`src/rtl/fetch_pc_stage_pkg.sv`:
```
// Shared types and constants for the instruction-fetch PC stage.
package fetch_pc_stage_pkg;
  localparam int XLEN        = 32;
  localparam int INSTR_BYTES = 4;
  localparam logic [XLEN-1:0] RESET_PC_DEFAULT = 32'h0000_0000;

  typedef enum logic [1:0] {IDLE, FETCH, HOLD, FAULT} state_e;
endpackage

```
`src/rtl/fetch_pc_stage_if.sv`:
```
// Fetch-stage bus: execute redirect, instruction-memory port and decode handshake.
interface fetch_pc_stage_if;
  import fetch_pc_stage_pkg::*;

  logic            redirect_valid;
  logic [XLEN-1:0] redirect_pc;
  logic            imem_req;
  logic [XLEN-1:0] imem_addr;
  logic            imem_rvalid;
  logic [XLEN-1:0] imem_rdata;
  logic            if_valid;
  logic            id_ready;
  logic [XLEN-1:0] if_instr;
  logic [XLEN-1:0] if_pc;
  logic [XLEN-1:0] if_pc_plus4;
  logic            fetch_fault;

  modport master (
    output redirect_valid, redirect_pc, imem_rvalid, imem_rdata, id_ready,
    input  imem_req, imem_addr, if_valid, if_instr, if_pc, if_pc_plus4, fetch_fault
  );

  modport slave (
    input  redirect_valid, redirect_pc, imem_rvalid, imem_rdata, id_ready,
    output imem_req, imem_addr, if_valid, if_instr, if_pc, if_pc_plus4, fetch_fault
  );
endinterface

```
`src/rtl/fetch_pc_stage_pc_incr.sv`:
```
// Word-granular PC incrementer; bits [1:0] pass through, the carry out of bit 31 is dropped.
module pc_incr
  import fetch_pc_stage_pkg::*;
(
  input  logic [XLEN-1:0] i_pc,
  output logic [XLEN-1:0] o_pc_plus4
);
  assign o_pc_plus4 = {i_pc[XLEN-1:2] + (XLEN-2)'(INSTR_BYTES / 4), i_pc[1:0]};
endmodule

```
`src/rtl/fetch_pc_stage.sv`:
```
// Fetch front end: one outstanding imem request, held instruction for decode, redirect with stale drop.
// Define PC_ALIGN_CHECK_EN to trap misaligned redirects into a sticky FAULT state.
module fetch_pc_stage
  import fetch_pc_stage_pkg::*;
#(
  parameter logic [XLEN-1:0] RESET_PC = RESET_PC_DEFAULT
) (
  input  logic             clk,
  input  logic             rst_n,
  fetch_pc_stage_if.slave  bus
);
  state_e          r_state, w_state;
  logic [XLEN-1:0] r_pc, w_pc, w_pc_plus4, w_redir_pc;
  logic [XLEN-1:0] r_instr, r_if_pc, r_if_pc4;
  logic            r_drop, w_drop, r_pend, w_pend, r_req, w_req;
  logic            r_valid, w_valid, r_fault, w_fault;
  logic            w_capture, w_rsp, w_misalign;

  pc_incr u_pc_incr (.i_pc(r_pc), .o_pc_plus4(w_pc_plus4));

`ifdef PC_ALIGN_CHECK_EN
  assign w_redir_pc = bus.redirect_pc;
  assign w_misalign = bus.redirect_valid && (bus.redirect_pc[1:0] != 2'b00);
`else
  assign w_redir_pc = bus.redirect_pc & {{(XLEN-2){1'b1}}, 2'b00};
  assign w_misalign = 1'b0;
`endif

  // A response only counts once its request has left the stage.
  assign w_rsp = bus.imem_rvalid && r_pend;

  always_comb begin
    w_state   = r_state;
    w_pc      = r_pc;
    w_drop    = r_drop;
    w_req     = 1'b0;
    w_valid   = r_valid;
    w_fault   = r_fault;
    w_capture = 1'b0;
    w_pend    = r_req || (r_pend && !bus.imem_rvalid);
    case (r_state)
      IDLE: begin
        w_state = FETCH;
        w_req   = 1'b1;
      end
      FETCH: begin
        if (w_rsp && r_drop) begin
          w_drop = 1'b0;
          w_req  = 1'b1;
        end else if (w_rsp) begin
          w_capture = 1'b1;
          w_valid   = 1'b1;
          w_pc      = w_pc_plus4;
          w_state   = HOLD;
        end
      end
      HOLD: begin
        if (bus.id_ready) begin
          w_valid = 1'b0;
          w_req   = 1'b1;
          w_state = FETCH;
        end
      end
      FAULT: begin
        w_valid = 1'b0;
      end
    endcase

    // Redirect overrides everything above; an in-flight request turns into a stale one.
    if (r_state != FAULT && bus.redirect_valid) begin
      w_valid   = 1'b0;
      w_capture = 1'b0;
      if (w_misalign) begin
        w_fault = 1'b1;
        w_state = FAULT;
        w_req   = 1'b0;
        w_drop  = 1'b0;
      end else begin
        w_pc    = w_redir_pc;
        w_state = FETCH;
        if (r_state == FETCH && !w_rsp) begin
          w_drop = 1'b1;
          w_req  = 1'b0;
        end else begin
          w_drop = 1'b0;
          w_req  = 1'b1;
        end
      end
    end
  end

  always_ff @(posedge clk or negedge rst_n) begin
    if (!rst_n) begin
      r_state  <= IDLE;
      r_pc     <= RESET_PC;
      r_drop   <= 1'b0;
      r_pend   <= 1'b0;
      r_req    <= 1'b0;
      r_valid  <= 1'b0;
      r_fault  <= 1'b0;
      r_instr  <= '0;
      r_if_pc  <= '0;
      r_if_pc4 <= '0;
    end else begin
      r_state <= w_state;
      r_pc    <= w_pc;
      r_drop  <= w_drop;
      r_pend  <= w_pend;
      r_req   <= w_req;
      r_valid <= w_valid;
      r_fault <= w_fault;
      if (w_capture) begin
        r_instr  <= bus.imem_rdata;
        r_if_pc  <= r_pc;
        r_if_pc4 <= w_pc_plus4;
      end
    end
  end

  assign bus.imem_req    = r_req;
  assign bus.imem_addr   = r_pc;
  assign bus.if_valid    = r_valid;
  assign bus.if_instr    = r_instr;
  assign bus.if_pc       = r_if_pc;
  assign bus.if_pc_plus4 = r_if_pc4;
  assign bus.fetch_fault = r_fault;
endmodule

```
`src/flat_wrapper.sv`:
```
// flat-port wrapper written by rule: the top's interface ports become plain ports
module fetch_pc_stage_flat import fetch_pc_stage_pkg::*;
#(
  parameter logic [XLEN-1:0] RESET_PC = RESET_PC_DEFAULT
)
  (clk, rst_n, bus_redirect_valid, bus_redirect_pc, bus_imem_rvalid, bus_imem_rdata, bus_id_ready, bus_imem_req, bus_imem_addr, bus_if_valid, bus_if_instr, bus_if_pc, bus_if_pc_plus4, bus_fetch_fault);
  fetch_pc_stage_if bus_i ();
  input  logic clk;
  input  logic rst_n;
  input wire logic [$bits(bus_i.redirect_valid)-1:0] bus_redirect_valid;
  input wire logic [$bits(bus_i.redirect_pc)-1:0] bus_redirect_pc;
  input wire logic [$bits(bus_i.imem_rvalid)-1:0] bus_imem_rvalid;
  input wire logic [$bits(bus_i.imem_rdata)-1:0] bus_imem_rdata;
  input wire logic [$bits(bus_i.id_ready)-1:0] bus_id_ready;
  output wire logic [$bits(bus_i.imem_req)-1:0] bus_imem_req;
  output wire logic [$bits(bus_i.imem_addr)-1:0] bus_imem_addr;
  output wire logic [$bits(bus_i.if_valid)-1:0] bus_if_valid;
  output wire logic [$bits(bus_i.if_instr)-1:0] bus_if_instr;
  output wire logic [$bits(bus_i.if_pc)-1:0] bus_if_pc;
  output wire logic [$bits(bus_i.if_pc_plus4)-1:0] bus_if_pc_plus4;
  output wire logic [$bits(bus_i.fetch_fault)-1:0] bus_fetch_fault;
  assign bus_i.redirect_valid = bus_redirect_valid;
  assign bus_i.redirect_pc = bus_redirect_pc;
  assign bus_i.imem_rvalid = bus_imem_rvalid;
  assign bus_i.imem_rdata = bus_imem_rdata;
  assign bus_i.id_ready = bus_id_ready;
  assign bus_imem_req = bus_i.imem_req;
  assign bus_imem_addr = bus_i.imem_addr;
  assign bus_if_valid = bus_i.if_valid;
  assign bus_if_instr = bus_i.if_instr;
  assign bus_if_pc = bus_i.if_pc;
  assign bus_if_pc_plus4 = bus_i.if_pc_plus4;
  assign bus_fetch_fault = bus_i.fetch_fault;
  fetch_pc_stage #(.RESET_PC(RESET_PC)) u_core (.clk(clk), .rst_n(rst_n), .bus(bus_i));
endmodule
```
`config.mk`:
```
export PLATFORM = ihp-sg13g2
export DESIGN_NAME = fetch_pc_stage_flat
export DESIGN_NICKNAME = d
export VERILOG_FILES = /design/src/rtl/fetch_pc_stage_pkg.sv /design/src/rtl/fetch_pc_stage_if.sv /design/src/rtl/fetch_pc_stage_pc_incr.sv /design/src/rtl/fetch_pc_stage.sv /design/src/flat_wrapper.sv
export SDC_FILE = /design/constraint.sdc
export NUM_CORES = 1
export LEC_CHECK = 0
export ABC_AREA = 1
export ABC_CLOCK_PERIOD_IN_PS = 1670
export BUFFER_PORTS_ARGS = -buffer_cell sg13g2_buf_4
export CORE_MARGIN = 20
export CORE_UTILIZATION = 30
export CTS_CLUSTER_DIAMETER = 50
export DETAILED_ROUTE_END_ITERATION = 7
export HOLD_SLACK_MARGIN = 0.03
export PLACE_DENSITY_LB_ADDON = 0.15
export SYNTH_ARGS = -nofsm -noshare
export SYNTH_HDL_FRONTEND = slang
export SYNTH_SLANG_ARGS = --single-unit
export TNS_END_PERCENT = 20
```
`constraint.sdc`:
```
create_clock -name clk -period 1.67 [get_ports clk]
set_input_delay 0.0835 -clock clk [delete_from_list [all_inputs] [get_ports clk]]
set_output_delay 0.0835 -clock clk [all_outputs]
set_load 0.02 [all_outputs]
```
Word-level counts from Yosys, hierarchy flattened
Index checks and enable logic that the tools add are counted.
- flip-flop bits (word level): 134
- bits of input ports: 69
- output and inout port bits: 131
- logic and storage cells: 64
- $add $sub $neg: 1
- eq/ne operators: 8
- muxes and demuxes: 27
- reduce and logical (&&, ||, !) cells: 18
- operators by type and width (cell ; number):
    $mux 32 ; 4
    $add 30x1->30 const B ; 1
    $mux 1 ; 16
    $mux 2 ; 4
    $reduce_and 4->1 ; 2
    $reduce_bool 4->1 ; 2
    $pmux 1 s3 ; 2
    $pmux 2 s3 ; 1
    $reduce_bool 2->1 ; 3
    $logic_and 1x1->1 ; 5
    $eq 2x2->1 const B ; 2
    $ne 2x2->1 const B ; 2
    $ne 3x1->1 const B ; 1
    $ne 3x2->1 const B ; 1
    $ne 3x3->1 const B ; 1
    $reduce_and 3->1 ; 1
    $eq 2x1->1 const B ; 1
    $logic_not 1->1 ; 2
    $logic_not 2->1 ; 1
    $reduce_and 2->1 ; 1
    $logic_or 1x1->1 ; 1

Longest topological paths before layout
Gate-level depths: netlist of the first run.
- depth in word-level cells: 5
- mapped depth: 11
- mapped depth without buffers: 11

Hierarchy
Synthesis of the first run repeated with hierarchy kept, for this count alone.
- cells, all modules: 703
- area total of the unflattened synthesis: 11439.7 um^2
- by module, submodules not included (module ; instances ; cells an instance ; area an instance (um^2) ; sequential area each (um^2)):
    fetch_pc_stage ; 1 ; 620 ; 10632.3 ; 6564.5
    pc_incr ; 1 ; 83 ; 807.4 ; 0.0

Worst setup path after synthesis of the first run
OpenSTA, ideal clock, no wires.
- path kind: register -> register
- from: register u_core.r_pc[2], in the netlist u_core.bus.imem_addr[2]
- to: register u_core.r_if_pc4[24], in the netlist u_core.bus.if_pc_plus4[24]
- library setup time: 0.130 ns
- data arrival time: 1.537 ns
- required time: 1.540 ns
- path slack: 0.003 ns
- stages on the path, launching flop included: 12
- buffers on the path: 0
- period minus slack after synthesis: 1.667 ns
- cell sequence: dfrbpq_1 nand2_2 nor3_2 nand4_1 nor3_2 nand4_1 nor2_2 inv_1 nor2_1 xnor2_1 nand2_1 o21ai_1
- longest elaborated chain between the ends: 1
- ends and longest elaborated chain (element ; RTL line ; text):
    start: declaration ; fetch_pc_stage.sv:13 ; logic [XLEN-1:0] r_pc, w_pc, w_pc_plus4, w_redir_pc;
    start signal: assignment ; fetch_pc_stage.sv:106 ; r_pc <= w_pc;
    $add 30x1->30 ; fetch_pc_stage_pc_incr.sv:8 ; assign o_pc_plus4 = {i_pc[XLEN-1:2] + (XLEN-2)'(INSTR_BYTES / 4), i_pc[1:0]};
    end signal: assignment ; fetch_pc_stage.sv:115 ; r_if_pc4 <= w_pc_plus4;
    end: declaration ; fetch_pc_stage.sv:14 ; logic [XLEN-1:0] r_instr, r_if_pc, r_if_pc4;
Every way passes these cells.
A chain may end at the register's enable or synchronous reset.

Worst setup path in the final report of the first run
- from: register u_core.r_pc[3], in the netlist u_core.bus.imem_addr[3]
- to: register u_core.r_if_pc4[30], in the netlist u_core.bus.if_pc_plus4[30]
The elaborated chain is that of the path after synthesis.

==> results of run 1 <==
==> cell type report <==
cell class	count	share of cell area [%]
Tie cell	7	0.322
Multi-Input combinational cell	323	20.0
Inverter	67	2.39
Clock buffer	49	9.52
Sequential cell	128	39.7
Timing Repair Buffer	335	28.0
==> registers in the layout, indices dropped and copies added (netlist names) <==
signal                  cells
u_core.bus.if_instr        32
u_core.r_drop               1
u_core.bus.imem_addr       30
u_core.bus.imem_req         1
u_core.bus.if_valid         1
u_core.bus.if_pc_plus4     30
u_core.r_pend               1
u_core.r_state              2
u_core.bus.if_pc           30
==> per-layer routing <==
layer   vias to the layer above  routed length, um  global-route usage (%)
Metal5                        -                  0                       0
Metal4                        0                150                       0
Metal3                       32              13500                    12.8
Metal2                     2305              13100                    16.2
Metal1                     2618                  -                       -
==> cells by family (layout without fill, tap and decap cells) <==
group                     Yosys count  count (layout)  share of synthesized area (%)
and+or+nand+nor                   202             202                           16.5
DFF                               128             128                           62.4
buffers and inverters              99             451                           6.18
AOI/OAI and AO/OA                  80              80                           7.49
muxes                              39              39                           7.04
xor gates and xnor gates            2               2                          0.289
other                               1               7                         0.0722
==> Yosys cell counts <==
cell and n:
buf_1 30, nand4_1 8, dfrbpq_1 128, nand2b_1 4, a22oi_1 7, buf_8 1
nor2_2 1, nand3b_1 5, o21ai_1 54, a21o_1 4, nand2_1 120, nor3_2 3
buf_4 1, nor3_1 6, a21oi_1 15, mux2_1 39, nor2_1 9, and2_1 1
xnor2_1 2, tielo 1, nand2_2 2, inv_1 67, nand3_1 43
==> per-stage QoR <==
stage	util (%)	hold WS, ns	power, mW	instances	area (sq um)
2_1_floorplan	-	0.181	8.71	557	10100
3_3_place_gp	40.5	0.273	11.1	787	13100
6_report	48.8	0.287	15.2	909	15800
5_1_grt	48.8	0.255	15.9	909	15800
4_1_cts	48.5	0.0405	15.3	902	15700
3_5_place_dp	40.5	0.272	11.1	787	13100
==> how the worst max path moves through the flow <==
stage / cells after the start / to / startpoint
after floorplan: 11 / u_core.bus.if_pc_plus4[24] / u_core.bus.imem_addr[2]
after global placement: 11 / u_core.bus.if_pc_plus4[28] / u_core.bus.imem_addr[3]
after detailed placement: 11 / u_core.bus.imem_addr[28] / u_core.bus.imem_addr[3]
after global routing: 11 / u_core.bus.imem_addr[30] / u_core.bus.imem_addr[5]
after CTS: 11 / u_core.bus.imem_addr[28] / u_core.bus.imem_addr[3]
final: 11 / u_core.bus.if_pc_plus4[30] / u_core.bus.imem_addr[3]
==> report_power, final <==
group / switching, mW / total [mW] / internal, mW
sequential: 0.674 / 6.79 / 6.12
combinational: 2.23 / 4.42 / 2.18
clock: 1.14 / 3.97 / 2.83
total: 4.04 / 15.2 / 11.1
==> timing repair <==
item,4_1_cts,5_1_grt
endpoints found under the hold margin,66,2
setup endpoints to repair,6,54
gates resized for setup,3,8
hold buffers,65,1
pin swaps,1,5
setup buffers,1,6
==> worst max-delay path, stage by stage, from the launching register on <==
cell      delay, ns
dfrbpq_2       0.20
nand2_2        0.06
nor3_2         0.12
nand4_1        0.19
nor3_2         0.13
nand4_1        0.12
buf_4          0.12
nor3_2         0.17
nand3_1        0.14
nand2_1        0.06
nand3_1        0.10
nand2_1        0.06
==> results.md, run 1 <==
- CTS Buf Count: 49
- Max-fanout violation count: 1
- CP startpoint kind: register
- Status: finished with violations
- Max-slew violations: 0
- Number of port buffers: 190
- Cell area power density: 961 mW/mm^2
- Antenna violations before repair: 0
- Worst-path clk slew: 0.02 ns
- Main area contributors after synthesis: dfrbpq_1 (62%), nand2_1 (8.7%), mux2_1 (7.0%), o21ai_1 (4.9%), nand3_1 (3.9%)
- Layout area overhead: 57.3%
- HPWL Detailed: ~21,000 um
- Clock sinks: roughly 130
- Netlist cell types: 23
- Final period util: 95.3%
- Fillers: 1,844
- Cells after synthesis: 551
- CTS max path bufs: 3
- I/O pin count: 200
- Initial DRC Count: 146
- # rows: 47
- Worst slack at placement: -0.0247 ns
- Syn_area_per_cell: approximately 18 sq um
- Starting density of the core: a little under a third
- N_taps: 0
- Violated checks: max-fanout violations
- Vias in the first global route: 5,558
- Maximum vdd ir drop: 0.0238 V
- Number of H-tree levels: 5
- GP Congestion: between 0.5 and 0.6
- WS Path Type: register to register
- Minimum clock period: roughly 1.6 ns
- Cell Area, Synth: 0.0100 sq mm
- Most frequent cells in the layout: buf_4 (191), dfrbpq_1 (124), nand2_1 (119)
- Crit end category: register
- Final setup viols: 0
- Clock Latency Late Sink: 0.37 ns
- Setup_tns: 0 ns
- RSZ-0062 raised after global routing: yes
- Nets: between 900 and 1,000
- Final Hold Viols: 0
- PnR worst setup slack: 0.0785 ns
- Critical Path AT: 1.84 ns
- Yosys top cell by area: dfrbpq_1
- Commonest non-fill, non-tap cell in the layout: buf_4
- Overall routed net length: approximately 27,000 um
- Max_cap viols: 0
- Register area: 0.00628 sq mm
- Worst Hold End: u_core.r_pend
- Hold Crit Depth: 1
- GRT overflow: 0
- Share of the synthesized area in the top cell type: 62.4%
- Fin Clk Skew: 0.00720 ns
- Die area: about 0.050 sq mm
- Largest net degree at the start of global routing: 17
- Ys Warns: 1
- Height of the chip: 223 um
- Reg2Reg Depth: 11
- DR vias/cell: between 5 and 6
- Worst reg2reg setup slack: about 0.08 ns
- Crit path required time: 1.91 ns
- Die W: 223 um
- Sequential share of the synthesized area: 62.4%
- R2r endpoint: u_core.bus.if_pc_plus4[30]
- Root Driver: buf_8
- Hold Crit Class: register to register
- F_max: 0.628 GHz
- Global-route usage over all layers: 7.18%
- Tightest Pin Transition: between 0.2 and 0.3 ns
- Multi-input logic area: 0.00316 sq mm
- Final antenna-violating net count: 0
- DR pass1 iterations: 4
- Static Leak: about 1200 nW
- Yosys reg bits: 128
- Worst r2r src: u_core.bus.imem_addr[3]
- CTS tree: built
- Core Area: 0.0324 sq mm
- Share of cells above drive strength 1: 28.8%
- Hold path startpoint: u_core.bus.imem_req
- Ant. Diodes: 0
- Worst rel slew slack: 88.3%
- Critical path peak fanout: 6
- Vias post-DR: between 4,000 and 5,000
- Global-route wire length before repair: 39,700 um
- DRC: 0
- DR WL/cell: 29.4 um
Note: power is estimated with default switching activity, not from simulation.
==> run 2, diff against run 1 <==
Settings changed: ABC_CLOCK_PERIOD_IN_PS 1670 to 1290.
Clock period 1.67 ns to 1.29 ns, I/O delays scaled along.
==> run 2 against run 1 <==
- the flow finishes with violations (max-fanout violations, negative setup slack)
- clock power rose by 29%
- wire length rose by 2.2%
- largest power group unchanged
- largest cell class unchanged
- final cell count rose by 5.0%
- non-clock buffer count rose by 43
- critical path depth rose by 1
- core utilization rose by 1.6 points
==> results.md, run 2 (synthesis gave the netlist of run 1 again) <==
- WS Path Type: register to register
- DR WL/cell: 28.7 um
- Nets: 1,023
- PnR worst setup slack: -0.258 ns
- Clock Latency Late Sink: 0.37 ns
- Core Area: 0.0324 sq mm
- Crit path required time: 1.53 ns
- HPWL Detailed: approximately 22,000 um
- Tightest Pin Transition: 0.319 ns
- Status: finished with violations
- Most frequent cells in the layout: buf_4 (199), dfrbpq_1 (124), nand2_1 (111)
- Final antenna-violating net count: 0
- Overall routed net length: 27,300 um
- # rows: 47
- Critical Path AT: about 1.8 ns
- Max reg flops: 32
- RSZ-0062 raised after global routing: yes
- Max-fanout violation count: 1
- Root Driver: buf_8
- Antenna violations before repair: 0
- Number of port buffers: 190
- DR vias/cell: 5.37
- Ant. Diodes: 0
- Share of cells above drive strength 1: between 30% and 40%
- Static Leak: 1160 nW
- Worst-path clk slew: 0.02 ns
- N_taps: 0
- Crit-path max cell delay: approximately 0.18 ns
- Vias post-DR: 5,122
- Violated checks: max-fanout violations, negative setup slack
- Number of H-tree levels: 5
- DRC: 0
- Total power: 19.9 mW
- Initial DRC Count: 187
- Layout area overhead: 62.4%
- Max-slew violations: 0
- Maximum vdd ir drop: 0.0182 V
- Cell mode on critical path: nor3_2
- Top Family by Delay on Critical Path: simple AND/OR/NAND/NOR gates
- Die area: ~0.050 sq mm
- Critical path launch point: u_core.bus.imem_addr[3]
- Cell area power density: 1220 mW/mm^2
- GP Congestion: 0.547
- Max_cap viols: 0
- GRT overflow: 0
- Final setup viols: 39
- Worst r2r src: u_core.bus.imem_addr[3]
- Die W: 223 um
- Worst rel slew slack: 87.3%
- Final Hold Viols: 0
- CTS Buf Count: 49
- Crit end category: register
- Fin Clk Skew: 0.00536 ns
- Starting density of the core: 31.0%
- Height of the chip: 223 um
- F_max: 0.646 GHz
- Minimum clock period: 1.55 ns
- Commonest non-fill, non-tap cell in the layout: buf_4
- CTS tree: built
- Global-route usage over all layers: between 7 and 8%
- Critical path peak fanout: 6
- CP startpoint kind: register
- Vias in the first global route: 5,769
- Final period util: 120%
- I/O pin count: 200
- Highest-delay cell along the critical path: dfrbpq_2
- Buffers & Inverters on Critical Path: 2
- Hold Crit Class: input port to asynchronous set/reset pin
- Largest net degree at the start of global routing: 17
- Worst slack at placement: -0.272 ns
- CP Cell Sequence: nand2_2 > nor3_2 > nand4_1 > buf_2 > nor3_2 > nand4_1 > buf_4 > nor3_2 > nand3_1 > nand2_1 > nand3_1 > nand2_1
- Global-route wire length before repair: 41,100 um
- Clock sinks: 128
- CTS max path bufs: 3
- DR pass1 iterations: 4
run 2: cell types whose count changed in the layout (fill, tap and decap cells not counted), sizes merged:
cell | before | now
buf | 318 | 363
run 2: through the flow:
stage / hold slack, ns / area [sq um] / instances / util (%) / setup TNS, ns
2_1_floorplan: 0.162 / 10100 / 557 / - / -6.74
3_3_place_gp: 0.261 / 13500 / 827 / 41.8 / -5.23
3_5_place_dp: 0.262 / 13500 / 828 / 41.8 / -8.26
4_1_cts: 0.253 / 16200 / 946 / 49.9 / -7.39
5_1_grt: 0.249 / 16300 / 954 / 50.4 / -13.59
6_report: 0.275 / 16300 / 954 / 50.4 / -7.23
run 2: worst paths after layout:
kind | to | slack, ns | cells after the start
max | u_core.bus.imem_addr[28] | -0.26 | 12
min | u_core.bus.if_valid | 0.28 | 2
min reg2reg | u_core.r_pend | 0.29 | 1
max reg2reg | u_core.bus.imem_addr[28] | -0.26 | 12
max in group asynchronous | u_core.bus.if_pc_plus4[11] | 0.50 | 5
min in group clk | u_core.bus.if_instr[0] | 0.28 | 3
run 2: final cells by class:
class	instances	area, sq um
multi-input combinational	323	3210
timing repair buffer	378	4890
sequential	128	6280
inverter	67	372
tie	7	50.8
clock buffer	51	1520
fill	1822	16100
run 2: power by group:
part	switching (mW)	total, mW	internal (mW)
registers	0.765	8.69	7.92
logic	3.13	6.13	3.00
clock network	1.45	5.13	3.68
run 2: what timing repair did:
item | CTS | global route
endpoints found under the setup margin | 56 | 102
endpoints found under the hold margin | 71 | 0
hold buffers | 66 | 0
gates resized for setup | 9 | 27
setup buffers | 1 | 8
pin swaps | 2 | 6
run 2: per-layer routing:
metal   track usage [%]  share of wire, %  wire [um]
Metal2             17.2                50      13700
Metal3             12.6                49      13400
Metal4                0              0.67        184
Metal5                0                 0          0
==> run 3, diff against run 2 <==
Settings changed: ABC_CLOCK_PERIOD_IN_PS 1290 to 1900, CORE_UTILIZATION 30 to 40, SLEW_MARGIN set to 25.
Clock period 1.29 ns to 1.9 ns, I/O delays scaled along.
==> run 3 against run 2 <==
- the flow finishes with violations (max-fanout violations)
- wire length shrank 5.9%
- hold slack lost 0.19 ns
- worst setup slack gained 0.42 ns
- global-route usage grew 1.4 points
- critical path type unchanged
- largest power group unchanged
==> results.md, run 3 (synthesis gave the netlist of run 1 again) <==
- Reg2Reg Depth: 13
- Number of port buffers: 190
- Cell area power density: 845 mW/mm^2
- Most frequent cells in the layout: buf_4 (192), dfrbpq_1 (126), nand2_1 (120)
- Violated checks: max-fanout violations
- Vias post-DR: 4,937
- Overall routed net length: between 20,000 and 30,000 um
- CTS tree: built
- Starting density of the core: a little over 40%
- Buffers & Inverters on Critical Path: 3
- Initial DRC Count: 195
- RSZ-0062 raised after global routing: yes
- Crit end category: register
- F_max: 0.576 GHz
- GRT overflow: 0
- Antenna violations before repair: 0
- Hold Crit Class: input port to asynchronous set/reset pin
- Largest net degree at the start of global routing: 17
- Tightest Pin Transition: about 0.24 ns
- Max-fanout violation count: 1
- DR pass1 iterations: 4
- Maximum vdd ir drop: around 0.013 V
- DR vias/cell: 5.46
- Root Driver: buf_8
- Worst-path clk slew: around 0.020 ns
- N_taps: 0
- CP startpoint kind: register
- Share of cells above drive strength 1: between 20% and 30%
- Worst reg2reg setup slack: 0.16 ns
- Minimum clock period: 1.74 ns
- I/O pin count: 200
- Nets: 975
- Critical Path AT: just under 2 ns
- Max_cap viols: 0
- Worst rel slew slack: 90.3%
- CP endpoint: u_core.bus.if_pc_plus4[24]
- Critical path launch point: u_core.bus.imem_addr[2]
- Clock Latency Late Sink: 0.38 ns
- Crit path required time: 2.15 ns
- Crit-path max cell delay: 0.20 ns
- Height of the chip: between 150 and 200 um
- Highest-delay cell along the critical path: dfrbpq_2
- Global-route wire length before repair: 38,700 um
- Status: finished with violations
- Final period util: 91.3%
- Ant. Diodes: 0
- Max reg flops: 32
- Top Family by Delay on Critical Path: simple AND/OR/NAND/NOR gates
- # rows: 41
- Max-slew violations: 0
- Worst r2r src: u_core.bus.imem_addr[2]
- Core Area: 0.0245 sq mm
- CTS Buf Count: 49
- Fin Clk Skew: between 0.015 and 0.02 ns
- Post-layout util: 64.4%
- Critical path peak fanout: 4
- WS Path Type: register to register
- GP Congestion: around 0.59
- HPWL Detailed: 19,300 um
- Final Hold Viols: 0
- Commonest non-fill, non-tap cell in the layout: buf_4
- Vias in the first global route: 5,261
- Number of H-tree levels: 5
- DRC: 0
- Static Leak: 705 nW
- Cell depth of the worst setup path: 13
- Die W: 198 um
- Layout area overhead: 56.9%
- Clock sinks: between 100 and 150
- Hold_ws: 0.0885 ns
- R2r endpoint: u_core.bus.if_pc_plus4[24]
- Global-route usage over all layers: about 8.7%
- CP Cell Sequence: nand2_2 > nor3_2 > nand4_1 > nor3_2 > nand4_1 > buf_2 > buf_1 > nor2_2 > inv_1 > nor2_1 > xnor2_1 > nand2_1 > o21ai_1
- Final setup viols: 0
- Die area: a little under 0.04 sq mm
- CTS max path bufs: 3
- DR WL/cell: 28.5 um
- Final antenna-violating net count: 0
run 3: repair_timing:
action,in CTS,in global routing
hold buffers,65,0
endpoints found under the setup margin,0,14
setup buffers,0,11
hold endpoints to repair,66,0
gates resized for setup,0,5
run 3: stage by stage:
| step | instances | worst slack (ns) | TNS, ns | power, mW | instance area (sq um) |
|---|---|---|---|---|---|
| final | 904 | 0.164 | 0 | 13.3 | 15800 |
| after CTS | 893 | 0.135 | 0 | 13.4 | 15700 |
| after global routing | 904 | -0.0543 | -0.299 | 13.9 | 15800 |
| after global placement | 779 | 0.189 | 0 | 9.70 | 13100 |
| after floorplan | 557 | 0.233 | 0 | 7.66 | 10100 |
| after detailed placement | 779 | 0.137 | 0 | 9.76 | 13100 |
run 3: per-layer routing:
metal	track usage [%]	up-vias	wire (um)
Metal5	0	-	0
Metal1	-	2615	-
Metal4	0.0682	2	181
Metal3	14.4	49	12100
Metal2	21.3	2271	13400
run 3: final cells by class:
type | count | area, sq um
clock buffer | 49 | 1500
fill | 1162 | 8710
inverter | 67 | 367
multi-input combinational | 323 | 3160
sequential | 128 | 6270
tie | 7 | 50.8
timing repair buffer | 330 | 4410
run 3: worst min path at each step:
stage	endpoint	start	slack, ns	cells after the start
final	u_core.bus.if_pc_plus4[26]	rst_n	0.09	2
after CTS	u_core.bus.if_pc_plus4[26]	rst_n	0.09	2
after global routing	u_core.bus.if_pc_plus4[26]	rst_n	0.06	2
after floorplan	u_core.bus.if_instr[0]	rst_n	0.19	0
after detailed placement	u_core.bus.imem_addr[2]	bus_redirect_pc[2]	0.28	3
after global placement	u_core.r_pend	u_core.bus.imem_req	0.27	1
run 3: power by group:
part	switching, mW	total, mW	internal, mW
registers	0.605	5.98	5.38
clock network	0.992	3.48	2.49
logic	1.94	3.86	1.92
total	3.54	13.3	9.78
